File: config.mk
export PLATFORM = ihp-sg13g2
export DESIGN_NAME = crypt_job_controller
export DESIGN_NICKNAME = d
export VERILOG_FILES = /design/src/rtl/crypt_pkg.sv /design/src/rtl/crypt_byte_serdes.sv /design/src/rtl/crypt_job_controller.sv
export SDC_FILE = /design/constraint.sdc
export NUM_CORES = 1
export LEC_CHECK = 0
export ABC_CLOCK_PERIOD_IN_PS = 2000
export BUFFER_PORTS_ARGS = -buffer_cell sg13g2_buf_4
export CORE_UTILIZATION = 55
export DETAILED_ROUTE_END_ITERATION = 10
export PLACE_DENSITY = 0.93
export SLEW_MARGIN = 20
export SYNTH_ARGS = -nofsm -noshare
export SYNTH_HDL_FRONTEND = slang
export SYNTH_SLANG_ARGS = --single-unit
File: constraint.sdc
create_clock -name clk -period 2 [get_ports clk]
set_input_delay 0.2 -clock clk [delete_from_list [all_inputs] [get_ports clk]]
set_output_delay 0.2 -clock clk [all_outputs]
set_load 0.03 [all_outputs]
File: src/rtl/crypt_pkg.sv
// Shared types and constants for the block-cipher job controller.
package crypt_pkg;

    localparam int unsigned NBYTES  = 16;
    localparam int unsigned KEY_W   = 10;
    localparam int unsigned BLOCK_W = 128;

    localparam logic MODE_ENC = 1'b0;
    localparam logic MODE_DEC = 1'b1;

    typedef enum logic [1:0] {
        ST_IDLE,
        ST_LOAD,
        ST_RUN,
        ST_UNLOAD
    } state_t;

    function automatic int unsigned byte_lane(input int unsigned i);
        return 8 * i;
    endfunction

endpackage

File: src/rtl/crypt_byte_serdes.sv
// Byte-serial load register file feeding the core block, plus the captured
// result buffer with its byte read mux.
module crypt_byte_serdes
    import crypt_pkg::*;
(
    input  logic               clk,
    input  logic               reset,
    input  logic               i_wr_en,
    input  logic [3:0]         i_wr_idx,
    input  logic [7:0]         i_wr_data,
    input  logic               i_cap_en,
    input  logic [BLOCK_W-1:0] i_cap_data,
    input  logic [3:0]         i_rd_idx,
    output logic [BLOCK_W-1:0] o_block,
    output logic [7:0]         o_rd_data
);

    logic [7:0] r_in_buf  [NBYTES];
    logic [7:0] r_out_buf [NBYTES];

    // Abort deliberately does not clear the block: it persists until the next job overwrites it.
    always_ff @(posedge clk) begin
        if (reset) begin
            for (int unsigned i = 0; i < NBYTES; i++) begin
                r_in_buf[4'(i)] <= '0;
            end
        end else if (i_wr_en) begin
            r_in_buf[i_wr_idx] <= i_wr_data;
        end
    end

    always_ff @(posedge clk) begin
        if (reset) begin
            for (int unsigned i = 0; i < NBYTES; i++) begin
                r_out_buf[4'(i)] <= '0;
            end
        end else if (i_cap_en) begin
            for (int unsigned i = 0; i < NBYTES; i++) begin
                r_out_buf[4'(i)] <= i_cap_data[byte_lane(i) +: 8];
            end
        end
    end

    always_comb begin
        o_block = '0;
        for (int unsigned i = 0; i < NBYTES; i++) begin
            o_block[byte_lane(i) +: 8] = r_in_buf[4'(i)];
        end
    end

    assign o_rd_data = r_out_buf[i_rd_idx];

endmodule

File: src/rtl/crypt_job_controller.sv
// One-job-at-a-time sequencer: command, byte-serial load, fixed-latency core
// run, byte-serial unload of the captured result.
module crypt_job_controller #(
    parameter int unsigned CORE_LAT = 12,
    parameter int unsigned NBYTES   = 16
) (
    input  logic                        clk,
    input  logic                        reset,
    input  logic                        abort,
    input  logic                        cmd_valid,
    output logic                        cmd_ready,
    input  logic                        cmd_mode,
    input  logic [crypt_pkg::KEY_W-1:0] cmd_key,
    input  logic                        in_valid,
    output logic                        in_ready,
    input  logic [7:0]                  in_data,
    output logic                        out_valid,
    input  logic                        out_ready,
    output logic [7:0]                  out_data,
    output logic                        out_last,
    output logic                        core_enable,
    output logic                        core_mode,
    output logic [crypt_pkg::KEY_W-1:0] core_key,
    output logic [crypt_pkg::BLOCK_W-1:0] core_block,
    input  logic [crypt_pkg::BLOCK_W-1:0] core_result,
    output logic                        busy
);

    import crypt_pkg::*;

    localparam logic [3:0] LAST_IDX = 4'(NBYTES - 1);
    localparam logic [7:0] LAT_LAST = 8'(CORE_LAT - 1);

    state_t            r_state;
    state_t            w_state_nxt;
    logic [3:0]        r_byte_idx;
    logic [7:0]        r_lat_cnt;
    logic              r_mode;
    logic [KEY_W-1:0]  r_key;

    logic w_cmd_hs;
    logic w_in_hs;
    logic w_out_hs;
    logic w_run_done;
    logic w_last_idx;

    assign w_last_idx = (r_byte_idx == LAST_IDX);

    // Abort outranks every handshake, so it gates them all here.
    assign w_cmd_hs   = (r_state == ST_IDLE)   && cmd_valid && !abort;
    assign w_in_hs    = (r_state == ST_LOAD)   && in_valid  && !abort;
    assign w_out_hs   = (r_state == ST_UNLOAD) && out_ready && !abort;
    assign w_run_done = (r_state == ST_RUN) && (r_lat_cnt == LAT_LAST) && !abort;

    always_ff @(posedge clk) begin
        if (reset) begin
            r_state <= ST_IDLE;
        end else begin
            r_state <= w_state_nxt;
        end
    end

    always_comb begin
        w_state_nxt = r_state;
        cmd_ready   = 1'b0;
        in_ready    = 1'b0;
        core_enable = 1'b0;
        out_valid   = 1'b0;
        out_last    = 1'b0;
        busy        = 1'b1;
        case (r_state)
            ST_IDLE: begin
                cmd_ready = 1'b1;
                busy      = 1'b0;
                if (cmd_valid) begin
                    w_state_nxt = ST_LOAD;
                end
            end
            ST_LOAD: begin
                in_ready = 1'b1;
                if (in_valid && w_last_idx) begin
                    w_state_nxt = ST_RUN;
                end
            end
            ST_RUN: begin
                core_enable = 1'b1;
                if (r_lat_cnt == LAT_LAST) begin
                    w_state_nxt = ST_UNLOAD;
                end
            end
            ST_UNLOAD: begin
                out_valid = 1'b1;
                out_last  = w_last_idx;
                if (out_ready && w_last_idx) begin
                    w_state_nxt = ST_IDLE;
                end
            end
            default: begin
                w_state_nxt = ST_IDLE;
            end
        endcase
        if (abort) begin
            w_state_nxt = ST_IDLE;
        end
    end

    always_ff @(posedge clk) begin
        if (reset) begin
            r_byte_idx <= '0;
            r_lat_cnt  <= '0;
            r_mode     <= MODE_ENC;
            r_key      <= '0;
        end else if (abort) begin
            r_byte_idx <= '0;
            r_lat_cnt  <= '0;
        end else begin
            if (w_cmd_hs) begin
                r_mode     <= cmd_mode;
                r_key      <= cmd_key;
                r_byte_idx <= '0;
            end
            if (w_in_hs) begin
                r_byte_idx <= r_byte_idx + 4'd1;
                if (w_last_idx) begin
                    r_lat_cnt <= '0;
                end
            end
            if (r_state == ST_RUN) begin
                r_lat_cnt <= r_lat_cnt + 8'd1;
                if (w_run_done) begin
                    r_byte_idx <= '0;
                end
            end
            if (w_out_hs) begin
                r_byte_idx <= r_byte_idx + 4'd1;
            end
        end
    end

    crypt_byte_serdes u_serdes (
        .clk        (clk),
        .reset      (reset),
        .i_wr_en    (w_in_hs),
        .i_wr_idx   (r_byte_idx),
        .i_wr_data  (in_data),
        .i_cap_en   (w_run_done),
        .i_cap_data (core_result),
        .i_rd_idx   (r_byte_idx),
        .o_block    (core_block),
        .o_rd_data  (out_data)
    );

    assign core_mode = r_mode;
    assign core_key  = r_key;

endmodule
; ---- Word-level counts from Yosys, hierarchy flattened
; Memories as Yosys holds them, arrays and structs flattened. A register that Yosys moved wholly into a read port is not among the register bits.
; Index checks and enable logic that the tools add are counted.
[word_totals]
mem_bits_rw = 256
output_inout_bits = 153
memories = 2
ff_bits = 25
elab_cells = 101
[memory_table]
columns = memory, depth, width, rd, rd_ports_with_merged_regs, wr, line_no
row1 = u_serdes.r_in_buf, 16, 8, 16, 0, 16, crypt_byte_serdes.sv:18  ; logic [7:0] r_in_buf [NBYTES];
row2 = u_serdes.r_out_buf, 16, 8, 1, 1, 16, crypt_byte_serdes.sv:19  ; logic [7:0] r_out_buf [NBYTES];
[op_classes]
n_mux = 47
bitwise_logic = 17
addsub = 2
reduce_logical = 19
eq_ne = 9
[op_table]
columns = op, n
row1 = $mux W8, 20
row2 = $mux W4, 7
row3 = $or A1 B1 Y1, 16
row4 = $mux W1, 15
row5 = $logic_and A1 B1 Y1, 10
row6 = $add A8 B1 Y8 const B, 1
row7 = $eq A8 B4 Y1 const B, 1
row8 = $mux W2, 4
row9 = $pmux W2 S4, 1
row10 = $reduce_or A8 Y1, 1
row11 = $ne A2 B1 Y1 const B, 3
row12 = $add A4 B1 Y4 const B, 1
row13 = $eq A2 B2 Y1 const B, 2
row14 = $eq A4 B4 Y1 const B, 1
row15 = $reduce_and A2 Y1, 2
row16 = $reduce_and A4 Y1, 1
row17 = $reduce_bool A2 Y1, 2
row18 = $eq A2 B1 Y1 const B, 1
row19 = $logic_not A2 Y1, 1
row20 = $ne A2 B2 Y1 const B, 1
row21 = $reduce_or A2 Y1, 1
row22 = $logic_not A1 Y1, 1
row23 = $not A1 Y1, 1

; ---- Longest topological paths before layout
; Gate-level depths: netlist of run 1.
[depth]
word_depth = 9
ltp_mapped = 8

; ---- Cells and area by module
; A second synthesis of run 1 with hierarchy kept.
[hier_totals]
hier_cells = 1248
hier_area_um2 = 24570.0
[modules_own_cells]
columns = mod, n_inst, seq_area_each_um2, area_each_um2, cells_each
row1 = crypt_byte_serdes, 1, 12541.1, 22082.5, 1088
row2 = crypt_job_controller, 1, 1224.7, 2487.5, 160

; ---- Worst setup path after synthesis of run 1
; Ideal clock, no wire load.
[synth_timing]
path_kind = reg2out
from = reg r_byte_idx[0] (netlist name)
to = out out_data[4]
t_required_ps = 1800
arrival_ps = 1184
stages_incl_launch_ff = 7
setup_slack_ps = 616
path_cell_list = dfrbpq_1 > buf_2 > buf_2 > buf_2 > mux4_1 > a22oi_1 > nand2_1
[synth_lines]
columns = element, line_no
row1 = "end, declared", crypt_job_controller.sv:19  ; output logic [7:0] out_data,

==> impl_metrics.py, run 1 <==
metrics = {
    "setup_path": {
        "worst-r2r-setup-slack_ns": 0.25,
        "max_stage_delay_ns": 0.28,
        "worstReg2RegStart": "r_state[1]$_SDFFE_PP0P_",
        "cp_data_required_time_ns": 1.80,
        "critPathKind": "reg -> out",
        "worstPathMaxFanout": 8,
        "cpMaxStageDelayCell": "mux4_1",
        "arrival_ns": 1.64,
        "rr_worst_depth": 5,
        "start_kind": "register",
        "crit_path_end_kind": "output port",
        "r2r_end": "u_serdes.r_in_buf[7][2]$_SDFFCE_PN0P_",
        "crit_chain": "buf_2, buf_1, mux4_1, a22oi_1, nand2_1, buf_4",
    },
    "floorplan": {
        "die_h_um": 245,
        "core_mm2": 0.0436,
        "die_w_um": 245,
        "boundaryPins": 306,
        "fp-row-count": 55,
        "die_area_mm2": 0.0602,
        "initial_utilization_pct": 55.8,
        "taps": 0,
    },
    "yosys": {
        "synth_seq_area_share_pct": 56.6,
        "synth_top_area_cell": "dfrbpq_1",
        "synth-seq-cells": 281,
        "yosysMostFrequentCell": "dfrbpq_1",
        "synth_cells": 1263,
        "synthTopCellsByArea": "dfrbpq_1 57%, mux2_1 9.0%, nand3_1 5.3%",
        "synth_top_area_share_pct": 56.6,
        "netlist_area_mm2": 0.0243,
        "ys.flop_type": "dfrbpq_1",
        "avgSynthCellArea_um2": 19.3,
        "synth.distinct_cells": 32,
        "synth_top_cells_by_count": "281 x dfrbpq_1, 143 x nand3_1, 136 x inv_1, 136 x o21ai_1, 125 x nor2b_1",
        "ys_warn_count": 1,
    },
    "detailed_routing": {
        "firstDrtPassIters": 5,
        "vias": 11300,
        "wl_metal2_um": 33400,
        "drc_errors": 0,
        "wl_metal4_um": 2740,
        "drt_iter0_drc": 742,
        "wire_per_inst_um": 32.3,
        "wl_metal3_um": 26300,
        "drtAntennaViolNets": 0,
        "vias_per_cell": 5.86,
        "wl_um": 62400,
    },
    "clock_tree": {
        "postCtsSetupBuffers": 0,
        "clock_path_buffers": 3,
        "cts_root_buf": "buf_8",
        "numCtsBuffers": 45,
        "clk_pin_slew_worst_paths_ns": 0.03,
        "clk_latency_ns": 0.30,
        "cts_tree": "built",
        "cts.sinks": 281,
        "cts-htree-levels": 3,
    },
    "sta": {
        "grt_setup_unrepaired": "false",
        "hold_viol_final": 0,
        "fin_skew_ns": 0.00758,
        "drv_slew": 0,
        "layout_min_cycle_time_ns": 1.84,
        "setup_viol": 0,
        "tns_ns": 0,
        "fin_crit_sh_pct": 92.0,
        "timing.fmax_mhz": 543,
        "drv_fanout": 0,
        "setup_ws_ns": 0.160,
        "max_slew_margin_pct": 78.6,
        "tightest_slew_ns": 0.536,
    },
    "finish": {
        "diodes": 0,
        "layout-drive-gt1-share_pct": 19.3,
        "register_area_mm2": 0.0138,
        "fillers": 1574,
        "multi_input_area_mm2": 0.00862,
        "areaGrowthSynthToFinish_pct": 34.9,
        "stdcell_count": 1931,
        "nets": 2080,
    },
    "power": {
        "power_density_mw_per_mm2": 399,
        "power_frac_clock_pct": 38.1,
        "seqPwrFrac_pct": 58.3,
        "irDropWorstVdd_mv": 12.5,
        "p_leak_nw": 970,
        "p_sw_w": 0.00197,
        "p_int_w": 0.0111,
        "comb_power_share_pct": 3.6,
        "switching_share_pct": 15.0,
    },
    "global_route": {
        "grt-ovfl-total": 0,
        "grt_usage_pct": 13.3,
        "grt_pass1_wl_um": 92100,
        "first_global_vias": 11400,
        "antenna_found_initial": 0,
        "grt_max_degree": 9,
    },
    "place": {
        "gp_congestion": 0.600,
        "preCtsSetupSlack_ns": 0.269,
        "dp_hpwl_um": 47200,
        "dp_cells": 1880,
        "port_buffers": 305,
    },
    "worst_hold_path": {
        "hold_depth": 3,
        "worstHoldStart": "core_result[36]",
        "holdPathEnd": "u_serdes.r_out_buf[4][4]$_SDFFCE_PN0P_",
        "min_path_type": "in -> reg",
    },
    "run_status": {
        "status": "completed",
    },
    "job": {
        "maxCapViolCount": 0,
    },
}
==> state kept, by name (all words and copies together) (netlist names) <==
register,count
r_lat_cnt,8
r_state,2
u_serdes.r_out_buf,128
core_key,10
core_mode,1
r_byte_idx,4
u_serdes.r_in_buf,128
==> kinds of logic after synthesis <==
logic type | after synthesis | synth area share (%)
buffers and inverters | 259 | 8.01
muxes | 153 | 14.0
AOI/OAI and AO/OA | 189 | 7.24
xor gates and xnor gates | 1 | 0.0596
and+or+nand+nor | 379 | 14.1
DFF | 281 | 56.6
other | 1 | 0.0298
==> metal layers <==
metal	global-route usage (%)	up-vias	part of all wire [%]
Metal1	-	5540	-
Metal2	35.4	5370	54
Metal4	0.166	0	4.4
Metal3	19.5	415	42
Metal5	0	-	0
==> cell type report <==
class	count	share of cell area, %
flip-flops and latches	281	41.9
multi-input cells	722	26.3
repair buffers	460	17.0
clock buffers	50	6.31
tie cells	281	6.21
inverters	136	2.25
clock inverters	1	0.0166
==> layout by cell type, fill, tap and decap left out, types with 41 or more instances in the layout <==
cell / n
nor2b_1: 124
buf_16: 41
inv_1: 137
mux2_1: 121
nand2_1: 58
buf_4: 305
dfrbpq_1: 280
buf_1: 145
tiehi: 281
o21ai_1: 136
nand3_1: 143
==> power groups by stage <==
| stage | Sequential, W | Combinational, W | Clock [W] |
|---|---|---|---|
| after detailed placement | 0.00770 | 0.000441 | 0 |
| final | 0.00763 | 0.000472 | 0.00499 |
| after global routing | 0.00763 | 0.000508 | 0.00518 |
| after global placement | 0.00770 | 0.000432 | 0 |
| after CTS | 0.00763 | 0.000446 | 0.00499 |
| after floorplan | 0.00771 | 0.000199 | 0 |
==> timing repair <==
action                                  in CTS  in global routing
endpoints found under the setup margin       0                  6
hold buffers                                 0                  0
gates resized for setup                      0                  6
==> critical path, delay by kind of cell, from the launching register on <==
family                 cells  cell delay, ns
muxes                      1            0.28
DFF                        1            0.25
and+or+nand+nor            1            0.14
buffers and inverters      3            0.49
AOI/OAI and AO/OA          1            0.18
==> per-stage QoR <==
stage	util [%]	total power [W]	hold WS, ns	cell area, um^2
after floorplan	-	0.00791	0.276	26400
after global placement	70.5	0.00813	0.287	30700
after detailed placement	70.5	0.00814	0.291	30700
after CTS	75.3	0.0131	0.0406	32800
after global routing	75.3	0.0133	0.0340	32800
final	75.3	0.0131	0.0647	32800
==> worst max path at each step <==
stage / from / end / slack, ns / cells past startpoint
final: r_byte_idx[0]$_SDFF_PP0_ / out_data[6] / 0.16 / 6
after CTS: r_byte_idx[1]$_SDFF_PP0_ / out_data[7] / 0.01 / 7
after floorplan: r_byte_idx[0]$_SDFF_PP0_ / out_data[4] / 0.62 / 6
after global routing: r_byte_idx[3]$_SDFF_PP0_ / out_data[2] / 0.04 / 6
after detailed placement: r_lat_cnt[2]$_SDFFE_PP0P_ / u_serdes.r_out_buf[6][5]$_SDFFCE_PN0P_ / 0.27 / 8
after global placement: r_lat_cnt[2]$_SDFFE_PP0P_ / u_serdes.r_out_buf[0][5]$_SDFFCE_PN0P_ / 0.39 / 8
Note: power is estimated with default switching activity, not from simulation.
==> run 2, diff against run 1 <==
--- a/config.mk
+++ b/config.mk
@@ -7,9 +7,12 @@
 export LEC_CHECK = 0
 export ABC_CLOCK_PERIOD_IN_PS = 2000
 export BUFFER_PORTS_ARGS = -buffer_cell sg13g2_buf_4
-export CORE_UTILIZATION = 55
+export CAP_MARGIN = 25
+export CELL_PAD_IN_SITES_DETAIL_PLACEMENT = 1
+export CELL_PAD_IN_SITES_GLOBAL_PLACEMENT = 2
+export CORE_UTILIZATION = 40
 export DETAILED_ROUTE_END_ITERATION = 10
-export PLACE_DENSITY = 0.93
+export PLACE_DENSITY = 0.95
 export SLEW_MARGIN = 20
 export SYNTH_ARGS = -nofsm -noshare
 export SYNTH_HDL_FRONTEND = slang
==> run 2 against run 1 <==
Effect of this change:
- register-to-register slack lost 0.04 ns
- count of clock-buffer cells in the layout did not move
- setup slack gained 0.0035 ns
- clock skew shrank 0.0012 ns
- worst hold slack worse by 0.00094 ns
==> impl_metrics.py, run 2 (synthesis gave the netlist of run 1 again) <==
metrics = {
    "sta": {
        "setup_ws_ns": 0.164,
        "tightest_slew_ns": 0.450,
        "setup_viol": 0,
        "fin_crit_sh_pct": 91.8,
        "tns_ns": 0,
        "grt_setup_unrepaired": "false",
        "fin_skew_ns": 0.00639,
        "max_slew_margin_pct": 82.1,
        "drv_fanout": 0,
        "hold_viol_final": 0,
        "timing.fmax_mhz": 545,
        "drv_slew": 0,
        "layout_min_cycle_time_ns": 1.84,
    },
    "power": {
        "p_leak_nw": 1710,
        "irDropWorstVdd_mv": 6.61,
        "switching_share_pct": 14.9,
        "p_int_w": 0.0111,
        "seqPwrFrac_pct": 58.3,
        "power_frac_clock_pct": 38.1,
        "power_density_mw_per_mm2": 399,
        "comb_power_share_pct": 3.6,
        "p_sw_w": 0.00196,
    },
    "place": {
        "preCtsSetupSlack_ns": 0.246,
        "port_buffers": 305,
        "gp_congestion": 0.590,
        "dp_hpwl_um": 49500,
    },
    "finish": {
        "nets": 2076,
        "diodes": 0,
        "final_cell_mix": "309 x buf_4, 281 x dfrbpq_1, 281 x tiehi",
        "areaGrowthSynthToFinish_pct": 35.0,
        "layout-drive-gt1-share_pct": 19.6,
        "mostFrequentLayoutCell": "buf_4",
    },
    "global_route": {
        "grt_max_degree": 9,
        "grt_usage_pct": 10.1,
        "first_global_vias": 11800,
        "antenna_found_initial": 0,
        "grt_pass1_wl_um": 92400,
        "grt-ovfl-total": 0,
    },
    "detailed_routing": {
        "vias_per_cell": 5.43,
        "wl_um": 61700,
        "drc_errors": 0,
        "vias": 10500,
        "drt_iter0_drc": 447,
        "firstDrtPassIters": 4,
        "drtAntennaViolNets": 0,
        "wire_per_inst_um": 32.0,
    },
    "setup_path": {
        "critPathKind": "reg -> out",
        "rr_worst_depth": 5,
        "arrival_ns": 1.64,
        "cp_data_required_time_ns": 1.80,
        "worst-r2r-setup-slack_ns": 0.21,
        "crit_path_end_kind": "output port",
        "worstPathMaxFanout": 8,
        "start_kind": "register",
    },
    "worst_hold_path": {
        "min_path_type": "in -> reg",
        "hold_depth": 3,
    },
    "clock_tree": {
        "cts-htree-levels": 3,
        "cts_root_buf": "buf_8",
        "holdBufCountCts": 0,
        "numCtsBuffers": 45,
        "clk_pin_slew_worst_paths_ns": 0.03,
        "cts_tree": "built",
        "postCtsSetupBuffers": 0,
        "cts.sinks": 281,
        "ctsResizeCount": 0,
        "clock_path_buffers": 3,
        "clk_latency_ns": 0.30,
    },
    "floorplan": {
        "die_area_mm2": 0.0793,
        "boundaryPins": 306,
        "initial_utilization_pct": 40.9,
        "die_h_um": 282,
        "die_w_um": 282,
        "fp-row-count": 64,
        "taps": 0,
        "core_mm2": 0.0596,
    },
    "run_status": {
        "status": "completed",
    },
    "job": {
        "maxCapViolCount": 0,
    },
}
## run 2: layout make-up
cell class / instances / area, um^2
Timing Repair Buffer: 456 / 5610
Clock inverter: 1 / 5.44
Sequential cell: 281 / 13800
Inverter: 136 / 740
Fill cell: 3812 / 26700
Multi-Input combinational cell: 722 / 8620
Tie cell: 281 / 2040
Clock buffer: 50 / 2070
## run 2: power by group through the flow
stage	Combinational (W)	Sequential (W)	Clock, W
6_report	0.000466	0.00763	0.00499
5_1_grt	0.000509	0.00763	0.00525
4_1_cts	0.000454	0.00763	0.00504
3_5_place_dp	0.000450	0.00770	0
3_3_place_gp	0.000446	0.00770	0
2_1_floorplan	0.000199	0.00771	0
## run 2: per-stage QoR
| stage | hold slack, ns | total power, W | instances | utilization [%] | instance area [um^2] |
|---|---|---|---|---|---|
| after floorplan | 0.276 | 0.00791 | 1543 | - | 26400 |
| after global placement | 0.287 | 0.00814 | 1876 | 51.7 | 30800 |
| after detailed placement | 0.292 | 0.00815 | 1876 | 51.7 | 30800 |
| after CTS | 0.0289 | 0.0131 | 1927 | 55.1 | 32800 |
| after global routing | 0.0183 | 0.0134 | 1927 | 55.1 | 32800 |
| final | 0.0637 | 0.0131 | 1927 | 55.1 | 32800 |
## run 2: path summary, 6_finish.rpt
| path | from | endpoint |
|---|---|---|
| setup reg to reg | r_byte_idx[0]$_SDFF_PP0_ | u_serdes.r_in_buf[7][2]$_SDFFCE_PN0P_ |
| hold reg to reg | u_serdes.r_out_buf[7][1]$_SDFFCE_PN0P_ | u_serdes.r_out_buf[7][1]$_SDFFCE_PN0P_ |
| setup / recovery | r_byte_idx[0]$_SDFF_PP0_ | out_data[3] |
| hold / removal | core_result[35] | u_serdes.r_out_buf[4][3]$_SDFFCE_PN0P_ |
## run 2: critical path: stages (launching register included)
cell and delay [ns]:
dfrbpq_1 0.28, buf_2 0.27, mux4_1 0.30, a22oi_1 0.20
nand2_1 0.14, buf_4 0.13
## run 2: routing by layer
| metal | up-vias | global-route usage, % | wire [um] |
|---|---|---|---|
| Metal4 | 0 | 0.0162 | 293 |
| Metal1 | 5558 | - | - |
| Metal3 | 69 | 16.7 | 28500 |
| Metal5 | - | 0 | 0 |
| Metal2 | 4843 | 24.4 | 32900 |
==> run 3, diff against run 2 <==
--- a/config.mk
+++ b/config.mk
@@ -10,10 +10,11 @@
 export CAP_MARGIN = 25
 export CELL_PAD_IN_SITES_DETAIL_PLACEMENT = 1
 export CELL_PAD_IN_SITES_GLOBAL_PLACEMENT = 2
-export CORE_UTILIZATION = 40
+export CORE_UTILIZATION = 41
 export DETAILED_ROUTE_END_ITERATION = 10
 export PLACE_DENSITY = 0.95
-export SLEW_MARGIN = 20
+export SLEW_MARGIN = 0
 export SYNTH_ARGS = -nofsm -noshare
 export SYNTH_HDL_FRONTEND = slang
+export SYNTH_HIERARCHICAL = 1
 export SYNTH_SLANG_ARGS = --single-unit
==> run 3 against run 2 <==
Effect of this change:
- global-route usage decreased by 0.29 points
- power decreased by 0.40%
- clock skew increased by 0.0037 ns
- first-iteration DRC count decreased by 2.9%
- design area increased by 0.67%
- setup slack improved by 0.038 ns
- die area decreased by 1.3%
- critical endpoint unchanged
- count of clock-buffer cells in the layout unchanged
- worst hold slack about the same
==> impl_metrics.py, run 3 <==
metrics = {
    "run_status": {
        "status": "completed",
    },
    "clock_tree": {
        "clk_latency_ns": 0.31,
        "clk_pin_slew_worst_paths_ns": 0.03,
        "cts_root_buf": "buf_8",
        "cts-htree-levels": 3,
        "cts_tree": "built",
        "numCtsBuffers": 45,
        "cts.sinks": 281,
        "clock_path_buffers": 3,
    },
    "setup_path": {
        "r2r_end": "u_serdes/r_out_buf[4][0]$_SDFFCE_PN0P_",
        "critPathBufInv": 1,
        "critPathKind": "reg -> out",
        "arrival_ns": 1.60,
        "crit_path_end_kind": "output port",
        "start_kind": "register",
        "worstReg2RegStart": "r_state[0]$_SDFFE_PP0P_",
        "worstPathMaxFanout": 8,
        "rr_worst_depth": 9,
        "crit_chain": "nor2b_1, a22oi_1, nand2_1, buf_4",
        "max_stage_delay_ns": 0.44,
        "cp_data_required_time_ns": 1.80,
        "crit_family": "simple AND/OR/NAND/NOR gates",
        "cpMaxStageDelayCell": "nor2b_1",
        "worst-r2r-setup-slack_ns": 0.35,
    },
    "global_route": {
        "first_global_vias": 11600,
        "grt-ovfl-total": 0,
        "grt_pass1_wl_um": 88400,
        "antenna_found_initial": 0,
        "grt_max_degree": 9,
        "grt_usage_pct": 9.81,
    },
    "yosys": {
        "synth-seq-cells": 281,
        "netlist_area_mm2": 0.0246,
        "synth_top_cells_by_count": "281 x dfrbpq_1, 164 x nand2_1, 151 x a21oi_1, 133 x nor2b_1, 132 x nand2b_1",
        "synthTopCellsByArea": "dfrbpq_1 56%, mux2_1 9.7%, a21oi_1 5.6%",
        "synth_top_area_share_pct": 56.0,
        "synth.distinct_cells": 33,
        "synth_top_area_cell": "dfrbpq_1",
        "yosysMostFrequentCell": "dfrbpq_1",
        "synth_seq_area_share_pct": 56.0,
        "synth_cells": 1248,
        "ys.flop_type": "dfrbpq_1",
        "avgSynthCellArea_um2": 19.7,
        "ys_warn_count": 4,
    },
    "job": {
        "maxCapViolCount": 0,
    },
    "detailed_routing": {
        "drtAntennaViolNets": 0,
        "drc_errors": 0,
        "wl_um": 58900,
        "vias": 10300,
        "wire_per_inst_um": 30.8,
        "firstDrtPassIters": 4,
        "drt_iter0_drc": 434,
        "vias_per_cell": 5.41,
    },
    "power": {
        "p_leak_nw": 1680,
        "power_density_mw_per_mm2": 394,
        "p_int_w": 0.0111,
        "power_frac_clock_pct": 38.3,
        "irDropWorstVdd_mv": 20.8,
        "switching_share_pct": 14.8,
        "p_sw_w": 0.00193,
        "comb_power_share_pct": 3.2,
        "seqPwrFrac_pct": 58.5,
    },
    "floorplan": {
        "die_area_mm2": 0.0783,
        "taps": 0,
        "initial_utilization_pct": 41.6,
        "die_h_um": 280,
        "boundaryPins": 306,
        "core_mm2": 0.0591,
        "die_w_um": 280,
        "fp-row-count": 64,
    },
    "worst_hold_path": {
        "min_path_type": "in -> reg",
        "hold_depth": 3,
        "worstHoldStart": "core_result[125]",
        "holdPathEnd": "u_serdes/r_out_buf[15][5]$_SDFFCE_PP0P_",
    },
    "finish": {
        "mostFrequentLayoutCell": "buf_4",
        "register_area_mm2": 0.0138,
        "nets": 2061,
        "areaGrowthSynthToFinish_pct": 34.6,
        "finish.utilization_pct": 55.9,
        "diodes": 0,
        "multi_input_area_mm2": 0.00963,
        "fillers": 3726,
        "stdcell_count": 1912,
        "layout-drive-gt1-share_pct": 19.9,
        "final_cell_mix": "308 x buf_4, 281 x dfrbpq_1, 281 x tiehi",
    },
    "sta": {
        "fin_skew_ns": 0.0101,
        "tns_ns": 0,
        "fin_crit_sh_pct": 89.9,
        "tightest_slew_ns": 0.466,
        "setup_viol": 0,
        "layout_min_cycle_time_ns": 1.80,
        "max_slew_margin_pct": 81.4,
        "grt_setup_unrepaired": "false",
        "drv_slew": 0,
        "hold_viol_final": 0,
        "timing.fmax_mhz": 556,
        "drv_fanout": 0,
    },
    "place": {
        "dp_hpwl_um": 47700,
        "port_buffers": 305,
        "gp_congestion": 0.546,
        "dp_cells": 1861,
    },
}
## run 3: what timing repair did
action                     CTS  global route
setup buffers                0             0
setup endpoints to repair    0             2
gates resized for setup      0             1
hold buffers                 0             0
## run 3: cells by family after synthesis
family / synth area share (%)
AND/OR/NAND/NOR: 17.7
flip-flops: 56.0
AO/OA/AOI/OAI: 6.63
multiplexers: 14.7
buffers and inverters: 4.73
XOR/XNOR: 0.118
other: 0.0591
## run 3: per-layer routing
| layer | vias to the layer above | track usage (%) | wire, um |
|---|---|---|---|
| Metal2 | 4735 | 25.3 | 33500 |
| Metal4 | 0 | 0 | 538 |
| Metal3 | 84 | 14.9 | 24900 |
| Metal1 | 5521 | - | - |
| Metal5 | - | 0 | 0 |
## run 3: worst reg2reg max path, delay by kind of cell (launching register included)
| kind | cells | stage delay [ns] |
|---|---|---|
| flops | 1 | 0.21 |
| compound gates | 1 | 0.06 |
| simple gates | 4 | 0.67 |
| buf+inv | 4 | 0.59 |
## run 3: power groups by stage
| stage | sequential (W) | clock [W] | combinational [W] |
|---|---|---|---|
| 2_1_floorplan | 0.00771 | 0 | 0.000150 |
| 3_3_place_gp | 0.00770 | 0 | 0.000403 |
| 3_5_place_dp | 0.00770 | 0 | 0.000406 |
| 4_1_cts | 0.00763 | 0.00504 | 0.000407 |
| 5_1_grt | 0.00763 | 0.00525 | 0.000457 |
| 6_report | 0.00763 | 0.00499 | 0.000413 |
## run 3: worst max path at each step
stage	from	to	cells past startpoint
2_1_floorplan	r_state[0]$_SDFFE_PP0P_	u_serdes/r_in_buf[11][0]$_SDFFCE_PN0P_	8
3_3_place_gp	abort	u_serdes/r_in_buf[11][5]$_SDFFCE_PN0P_	6
3_5_place_dp	r_state[0]$_SDFFE_PP0P_	u_serdes/r_out_buf[11][5]$_SDFFCE_PP0P_	9
4_1_cts	r_byte_idx[0]$_SDFF_PP0_	out_data[1]	6
5_1_grt	r_byte_idx[3]$_SDFF_PP0_	out_data[4]	4
6_report	r_byte_idx[3]$_SDFF_PP0_	out_data[3]	4
## run 3: through the flow
step	setup WS, ns	cell area (um^2)	power [W]	hold WS, ns
2_1_floorplan	0.694	26600	0.00786	0.253
3_3_place_gp	0.438	31000	0.00810	0.289
3_5_place_dp	0.370	31000	0.00810	0.293
4_1_cts	0.0903	33100	0.0131	0.0308
5_1_grt	0.0458	33100	0.0133	0.0210
6_report	0.201	33100	0.0130	0.0633
## run 3: area by class of cell
cell class                 instances  share of cell area [%]
clock buffer                      50                    6.27
multi-input combinational        845                    29.1
tie                              281                    6.17
sequential                       281                    41.6
timing repair buffer             448                    16.7
inverter                           6                  0.0988
clock inverter                     1                  0.0165
